[src/rtl/id_ctrl_pkg.sv]
// Shared types and helpers for the decode-stage issue controller.
// Holds the FSM state enum, default register geometry and a onehot decoder.
package id_ctrl_pkg;

  localparam int NUM_REGS = 32;
  localparam int REG_BITS = 5;

  typedef enum logic {
    RUN   = 1'b0,
    FLUSH = 1'b1
  } id_state_t;

  function automatic logic [NUM_REGS-1:0] onehot(
    input logic [REG_BITS-1:0] idx
  );
    logic [NUM_REGS-1:0] v;
    v      = '0;
    v[idx] = 1'b1;
    return v;
  endfunction

endpackage

[src/rtl/id_scoreboard.sv]
// Per-register pending-write scoreboard with same-cycle writeback bypass.
// Register 0 is never tracked; an issue set wins over a coincident clear.
import id_ctrl_pkg::*;

module id_scoreboard #(
  parameter int NumRegs = NUM_REGS,
  parameter int RegBits = REG_BITS
) (
  input  logic               clk,
  input  logic               rst,
  input  logic               i_wbe,
  input  logic [RegBits-1:0] i_wb_rdn,
  input  logic               i_set,
  input  logic [RegBits-1:0] i_rdn,
  input  logic [RegBits-1:0] i_rs1n,
  input  logic [RegBits-1:0] i_rs2n,
  output logic [NumRegs-1:0] o_busy_vec,
  output logic               o_busy_rs1,
  output logic               o_busy_rs2,
  output logic               o_busy_rd
);

  logic [NumRegs-1:0] r_busy;
  logic [NumRegs-1:0] w_clr;
  logic [NumRegs-1:0] w_set;
  logic [NumRegs-1:0] w_eff;
  logic [NumRegs-1:0] w_next;

  assign w_clr = i_wbe
    ? NumRegs'(onehot(REG_BITS'(i_wb_rdn)))
    : '0;

  assign w_set = (i_set && (i_rdn != '0))
    ? NumRegs'(onehot(REG_BITS'(i_rdn)))
    : '0;

  // Regfile writes before decode reads, so a same-cycle writeback is visible.
  assign w_eff  = r_busy & ~w_clr;
  assign w_next = (w_eff | w_set) & ~NumRegs'(1);

  always_ff @(posedge clk) begin
    if (rst) begin
      r_busy <= '0;
    end else begin
      r_busy <= w_next;
    end
  end

  assign o_busy_vec = r_busy;
  assign o_busy_rs1 = w_eff[i_rs1n];
  assign o_busy_rs2 = w_eff[i_rs2n];
  assign o_busy_rd  = w_eff[i_rdn];

endmodule

[src/rtl/id_issue_ctrl.sv]
// Decode-stage issue controller: hazard stall, branch flush bubbles
// and a sticky stall watchdog around the pending-write scoreboard.
import id_ctrl_pkg::*;

module id_issue_ctrl #(
  parameter int NumRegs     = NUM_REGS,
  parameter int RegBits     = REG_BITS,
  parameter int FlushCycles = 1,
  parameter int StallLimit  = 64
) (
  input  logic               clk,
  input  logic               rst,
  input  logic               id_valid,
  input  logic [RegBits-1:0] rs1n,
  input  logic [RegBits-1:0] rs2n,
  input  logic [RegBits-1:0] rdn,
  input  logic               uses_rs1,
  input  logic               uses_rs2,
  input  logic               writes_rd,
  input  logic               ex_ready,
  input  logic               branch_taken,
  input  logic               wbe,
  input  logic [RegBits-1:0] wb_rdn,
  output logic               issue,
  output logic               stall,
  output logic               flush,
  output logic [NumRegs-1:0] busy_vec,
  output logic               stall_timeout
);

  localparam int FW = (FlushCycles > 1) ? $clog2(FlushCycles) : 1;
  localparam int SW = $clog2(StallLimit + 1);

  id_state_t     r_state;
  id_state_t     w_state_nx;
  logic [FW-1:0] r_fcnt;
  logic [FW-1:0] w_fcnt_nx;
  logic [SW-1:0] r_scnt;
  logic          r_timeout;

  logic w_b1;
  logic w_b2;
  logic w_bd;
  logic w_haz;
  logic w_issue;
  logic w_stall;
  logic w_flush;

  id_scoreboard #(
    .NumRegs (NumRegs),
    .RegBits (RegBits)
  ) u_sb (
    .clk        (clk),
    .rst        (rst),
    .i_wbe      (wbe),
    .i_wb_rdn   (wb_rdn),
    .i_set      (w_issue & writes_rd),
    .i_rdn      (rdn),
    .i_rs1n     (rs1n),
    .i_rs2n     (rs2n),
    .o_busy_vec (busy_vec),
    .o_busy_rs1 (w_b1),
    .o_busy_rs2 (w_b2),
    .o_busy_rd  (w_bd)
  );

  assign w_haz = id_valid & (
      (uses_rs1  & (rs1n != '0) & w_b1)
    | (uses_rs2  & (rs2n != '0) & w_b2)
    | (writes_rd & (rdn  != '0) & w_bd));

  always_comb begin
    w_state_nx = r_state;
    w_fcnt_nx  = r_fcnt;
    w_issue    = 1'b0;
    w_stall    = 1'b0;
    w_flush    = 1'b0;
    unique case (r_state)
      RUN: begin
        w_issue = id_valid & ~w_haz & ex_ready;
        w_stall = id_valid & ~w_issue;
        if (w_issue && branch_taken && (FlushCycles > 0)) begin
          w_state_nx = FLUSH;
          w_fcnt_nx  = FW'(FlushCycles - 1);
        end
      end
      FLUSH: begin
        w_flush = 1'b1;
        if (r_fcnt == '0) begin
          w_state_nx = RUN;
        end else begin
          w_fcnt_nx = r_fcnt - 1'b1;
        end
      end
      default: begin
        w_state_nx = RUN;
      end
    endcase
  end

  always_ff @(posedge clk) begin
    if (rst) begin
      r_state <= RUN;
      r_fcnt  <= '0;
    end else begin
      r_state <= w_state_nx;
      r_fcnt  <= w_fcnt_nx;
    end
  end

  // Timeout fires on the edge where the run length reaches StallLimit.
  always_ff @(posedge clk) begin
    if (rst) begin
      r_scnt    <= '0;
      r_timeout <= 1'b0;
    end else if (w_stall) begin
      if (r_scnt != SW'(StallLimit)) begin
        r_scnt <= r_scnt + 1'b1;
      end
      if (r_scnt == SW'(StallLimit - 1)) begin
        r_timeout <= 1'b1;
      end
    end else begin
      r_scnt <= '0;
    end
  end

  assign issue         = w_issue;
  assign stall         = w_stall;
  assign flush         = w_flush;
  assign stall_timeout = r_timeout;

endmodule

[config.mk]
export PLATFORM = ihp-sg13g2
export DESIGN_NAME = id_issue_ctrl
export DESIGN_NICKNAME = d
export VERILOG_FILES = /design/src/rtl/id_ctrl_pkg.sv /design/src/rtl/id_scoreboard.sv /design/src/rtl/id_issue_ctrl.sv
export SDC_FILE = /design/constraint.sdc
export NUM_CORES = 1
export LEC_CHECK = 0
export ABC_CLOCK_PERIOD_IN_PS = 2550
export BUFFER_PORTS_ARGS = -buffer_cell sg13g2_buf_4
export CAP_MARGIN = 20
export CELL_PAD_IN_SITES_DETAIL_PLACEMENT = 1
export CELL_PAD_IN_SITES_GLOBAL_PLACEMENT = 2
export CORE_MARGIN = 35
export CORE_UTILIZATION = 36
export DETAILED_ROUTE_END_ITERATION = 12
export HOLD_SLACK_MARGIN = 0.1
export PLACE_DENSITY = 0.81
export SETUP_SLACK_MARGIN = 0.4
export SLEW_MARGIN = 40
export SYNTH_ARGS = -nofsm -noshare
export SYNTH_HDL_FRONTEND = slang
export SYNTH_SLANG_ARGS = --single-unit
[constraint.sdc]
create_clock -name clk -period 2.55 [get_ports clk]
set_clock_uncertainty 0.05 [all_clocks]
set_input_delay 0.3825 -clock clk [delete_from_list [all_inputs] [get_ports clk]]
set_output_delay 0.3825 -clock clk [all_outputs]
set_load 0.005 [all_outputs]
### Word-level counts from Yosys, hierarchy flattened

Cells that the tools add are included.
W data, S select, Z words.

* add/sub/neg operators: 2
* order comparisons: 6
* eq/ne operators: 3
* muxes and demuxes: 21
* bitwise logic cells: 20
* reductions and logical operators: 9

Operators with widths (number)
* $mux W32: 2
* $and A32 B32 Y32: 1
* $not A32 Y32: 1
* $or A32 B32 Y32: 1
* $lt A5 B6 Y1 const B: 4
* $bmux W1 S5: 3
* $reduce_bool A5 Y1: 3
* $mux W1: 12
* $and A1 B1 Y1: 11
* $demux W1 S5: 2
* $ge A5 B1 Y1 const B: 2
* $add A7 B1 Y7 const B: 1
* $eq A7 B6 Y1 const B: 1
* $ne A7 B7 Y1 const B: 1
* $logic_and A1 B1 Y1: 4
* $not A1 Y1: 4
* $pmux W1 S2: 2
* $ne A2 B2 Y1 const B: 1
* $or A1 B1 Y1: 2
* $reduce_and A2 Y1: 1
* $reduce_or A2 Y1: 1
* $sub A1 B1 Y1 const B: 1

* flip-flop bits (word level): 42
* input bits: 29
* output and inout port bits: 36
* logic and storage cells: 67

### Logic depth before layout (Yosys ltp)

* word-level depth: 21
* mapped depth: 13
* mapped depth without buffers: 9

### Modules after synthesis

From an unflattened synthesis, not the netlist that was laid out.

* cells, all modules: 448
* area, all modules: 5823.4 µm²

By module, submodules not included
* id_scoreboard: times used 1, cells each 391, area each 4883.5 µm², sequential area each 1518.7 µm²
* id_issue_ctrl: times used 1, cells each 57, area each 939.9 µm², sequential area each 440.9 µm²

### Worst setup path before layout

No wires, ideal clock.

* kind: input to output
* start point: input wb_rdn[0]
* end point: output stall
* data arrival time: 1.630 ns
* required time: 2.118 ns
* path slack: 0.487 ns
* cell stages on the path: 13
* buffers on the path: 4
* cells stage by stage: buf_8 nor2b_2 buf_8 nand3_1 a22oi_1 nand4_1 nand4_1 and3_1 and4_1 buf_8 a21o_1 buf_4 inv_1

* longest elaborated chain between the ends: 19
* elaborated cells between the ends (all ways): 26
* those cells by class: 2 x order compare; 10 x mux; 13 x bitwise; 1 x reduce/logical

RTL lines
* start: declaration: line id_issue_ctrl.sv:23 `input logic [RegBits-1:0] wb_rdn,`
* $lt A5 B6 Y1 (not written as such) / $ge A5 B1 Y1 (equally long branches): line id_ctrl_pkg.sv:18 `v[idx] = 1'b1;`
* $logic_and A1 B1 Y1 (not written as such): line id_ctrl_pkg.sv:18
* $mux W1 (not written as such): line id_ctrl_pkg.sv:18
* $demux W1 S5 (*): line id_ctrl_pkg.sv:18
* $mux W32 (*): line id_scoreboard.sv:30 `? NumRegs'(onehot(REG_BITS'(i_wb_rdn)))`
* $not A32 Y32 (*): line id_scoreboard.sv:38 `assign w_eff = r_busy & ~w_clr;`
* $and A32 B32 Y32 (*): line id_scoreboard.sv:38
* $bmux W1 S5, on equally long branches: line id_scoreboard.sv:50, id_scoreboard.sv:51
* (+2 left out)
* $or A1 B1 Y1: line id_issue_ctrl.sv:69 `| (uses_rs2 & (rs2n != '0) & w_b2)`
* $or A1 B1 Y1 (*): line id_issue_ctrl.sv:70 `| (writes_rd & (rdn != '0) & w_bd));`
* $and A1 B1 Y1 (*): line id_issue_ctrl.sv:67 `assign w_haz = id_valid & (`
* $not A1 Y1 (*): line id_issue_ctrl.sv:80 `w_issue = id_valid & ~w_haz & ex_ready;`
* $and A1 B1 Y1 (*) (2 in a row): line id_issue_ctrl.sv:80
* $not A1 Y1 (*): line id_issue_ctrl.sv:81 `w_stall = id_valid & ~w_issue;`
* $and A1 B1 Y1 (*): line id_issue_ctrl.sv:81
* $mux W1 (*): line id_issue_ctrl.sv:78 `unique case (r_state)`
* end: declaration: line id_issue_ctrl.sv:25 `output logic stall,`

Every way passes the cells marked *; elsewhere a longest branch is shown, timed or not. The select of a mux whose other input is x is not followed.

### Worst setup path in the final report

* start point: input wbe
* end point: output stall

* longest elaborated chain between the ends: 15
* elaborated cells between the ends (all ways): 21
* those cells by class: 8 x mux; 13 x bitwise

RTL lines
* start: declaration: line id_issue_ctrl.sv:22 `input logic wbe,`
* $mux W32 (*): line id_scoreboard.sv:30
* $not A32 Y32 (*): line id_scoreboard.sv:38
* $and A32 B32 Y32 (*): line id_scoreboard.sv:38
* $bmux W1 S5, on equally long branches: line id_scoreboard.sv:50, id_scoreboard.sv:51
* $mux W1, on equally long branches: line id_scoreboard.sv:50, id_scoreboard.sv:51
* $and A1 B1 Y1, on equally long branches: line id_issue_ctrl.sv:68, id_issue_ctrl.sv:69
* $or A1 B1 Y1: line id_issue_ctrl.sv:69
* $or A1 B1 Y1 (*): line id_issue_ctrl.sv:70
* $and A1 B1 Y1 (*): line id_issue_ctrl.sv:67
* $not A1 Y1 (*): line id_issue_ctrl.sv:80
* $and A1 B1 Y1 (*) (2 in a row): line id_issue_ctrl.sv:80
* $not A1 Y1 (*): line id_issue_ctrl.sv:81
* $and A1 B1 Y1 (*): line id_issue_ctrl.sv:81
* $mux W1 (*): line id_issue_ctrl.sv:78

Marked as above.

==> flow_summary.toml <==
[run_status]
outcome = "complete, no violations"

[job]
maxCapViolCount = 0

[grt]
antenna_found_initial = 0
overflow = 0
top_usage_layer = "Metal2"
grt_pass1_wl_um = 30200
metal3_usage_pct = 11.5
grt_pass1_vias = 4026
grt_start_max_net_pins = 9
grt.total_usage_pct = 6.85
grt_use_metal4_pct = 0.232
grtUsagemetal2_pct = 16.2

[route]
routed-wl-metal3_um = 9710
wire_per_inst_um = 34.9
dr_wl_metal4_um = 979
drcViolationCount = 0
dr.pass1.iters = 4
metal2Wirelength_um = 10100
drt-initial-drc-count = 241
vias_per_cell = 6.53
vias = 3885
ant_nets = 0
wirelength_um = 20800

[critical_path]
cp_cell_sequence = "buf_16, nor2b_2, buf_8, nand3_1, buf_1, buf_1, nand3b_1, a21oi_1, a21o_1, a21o_1, a22oi_1, a21o_1, inv_2, buf_8"
startpoint_type = "input port"
path_class = "input port to primary output"
crit_buf_inv = 6
crit_path_max_incr_delay_ns = 0.20
cp.required_ns = 2.12
cp_slowest_cell = "nor2b_2"
crit_fanout = 7
crit_path_end_kind = "primary output"
crit_arrival_ns = 1.94
crit_family = "compound AO/OA/AOI/OAI gates"
path_common_cell = "a21o_1"

[clock_network]
cts_tree = "built"
htreeDepth = 3
ctsRootBufferMaster = "buf_4"
clk_pin_slew_worst_paths_ns = 0.04
cts_made_buffers = 9
clk_latency_ns = 0.24
clock_path_buffers = 2
cts.sinks = 40

[finish]
drive_above_1_share_pct = 19.8
final_cell_mix = "82 x buf_4, 67 x nand3_1, 50 x buf_1"
n_antenna_cell = 0
nNetsFinal = 626
final_util_pct = 47.1
synthToLayoutAreaGrowth_pct = 25.4
layout_commonest_cell = "buf_4"
fillCellCount = 1212

[floorplan]
die_y_um = 200
start_util_pct = 37.5
num_rows = 33
core_region_area_sq_mm = 0.0161
io_pins = 65
fp.dieW_um = 200
tap_cells = 0
die_area_sq_mm = 0.0398

[timing]
rsz0062_at_grt = "true"
fin_crit_sh_pct = 93.2
final_hold_viol_count = 0
drv_fanout = 0
timing.hold.ws_ns = 0.257
tightest_slew_ns = 0.345
finalSetupViolations = 0
relSlewSlack_pct = 86.2
tns_ns = 0
fmax_mhz = 421
finalCriticalPeriod_ns = 2.38
drv_slew = 0

[power_and_ir_drop]
ir_worst_vdd_mv = 2.14
power_density_mw_per_mm2 = 175
p_leak_nw = 511

[logic_synthesis]
yosys_warnings = 1
synth_area_per_cell_sq_um = 13.4
ys_ff_latch = 40
synthCells = 450
ys_types = 38
syn_area_sq_mm = 0.00605
yosysSeqAreaShare_pct = 32.4

[place]
globalplace.congestion = 0.539
dpl.hpwl_um = 17100
portBuffers = 63

[min_path]
hold_path_class = "input port to flip-flop"
## synth_stat cells, drive strengths merged
cell type    instances  area [sq um]
and2                 7          63.5
a21o                 8           102
nor2b               14           134
dfrbpq              40          1960
a22oi                7          75.9
nor2                20           156
nor3                18           178
buf                 38           517
a21oi               22           200
tiehi                1          7.26
nand2b              14           127
xor2                 3          43.5
nor4                11           131
tielo                1          7.26
nand3               67           608
and3                 4          50.8
xnor2                3          43.5
nand3b              15           191
dlygate4sd2          2          29.0
mux4                 1          38.1
or2                 22           205
a221oi               5          72.6
o21ai               38           345
nand2               35           254
nand4               32           348
and4                 3          43.5
mux2                 1          18.1
inv                 18          99.8
## timing repair
action / in CTS / in global routing
setup endpoints to repair: 29 / 33
pin swaps: 12 / 35
hold buffers: 0 / 0
setup buffers: 20 / 9
gates resized for setup: 14 / 18
## routing by layer
metal	vias to the layer above	share of wire [%]
Metal1	1893	-
Metal2	1831	48
Metal3	157	47
Metal4	4	4.7
Metal5	-	0.072
## area by class of cell
type | instances | area (sq um) | share of cell area (%)
tie | 41 | 298 | 3.93
timing repair buffer | 137 | 1630 | 21.5
multi-input combinational | 350 | 3460 | 45.7
clock buffer | 9 | 131 | 1.72
sequential | 40 | 1960 | 25.8
inverter | 18 | 102 | 1.34
## report_power, final
group          internal, mW  switching (mW)
combinational        0.0792           0.114
sequential            0.850         0.00254
clock                 0.130           0.154
## metrics by stage
stage               std cells  worst slack, ns  area (sq um)  total power [mW]
floorplan                 489            0.487          6330             0.982
global placement          557            0.107          7040              1.03
detailed placement        557           0.0903          7040              1.04
CTS                       586            0.281          7410              1.33
global route              595           0.0460          7580              1.38
finish                    595            0.173          7580              1.33
## final timing paths
check | start | end | slack (ns) | cells past startpoint
max | wbe | stall | 0.17 | 14
min | branch_taken | r_state$_SDFF_PP0_ | 0.26 | 3
max reg2reg | u_sb.o_busy_vec[21]$_SDFF_PP0_ | u_sb.o_busy_vec[9]$_SDFF_PP0_ | 0.77 | 12
min reg2reg | r_scnt[0]$_SDFFE_PP0P_ | r_scnt[0]$_SDFFE_PP0P_ | 0.27 | 1
## worst register-to-register path, stage by stage (launching register included)
cell and delay, ns:
dfrbpq_1 0.23, inv_1 0.07, nor3_1 0.05, a22oi_1 0.10, nand4_1 0.14, nand3_1 0.07
nand3_1 0.09, a22oi_1 0.20, buf_1 0.12, buf_2 0.09, nand4_1 0.17, buf_2 0.15
o21ai_1 0.10
## sequential cells by signal (all words and copies together) (netlist names)
| signal | count |
|---|---|
| stall_timeout | 1 |
| u_sb.o_busy_vec | 31 |
| r_scnt | 7 |
| r_state | 1 |
## cell families after synthesis
kind of cell	synth area share (%)
flops	32.4
other cells	0.240
compound gates	13.1
mux	0.930
simple gates	41.2
xor+xnor	1.44
buf+inv	10.7
Note: power is estimated with default switching activity, not from simulation.
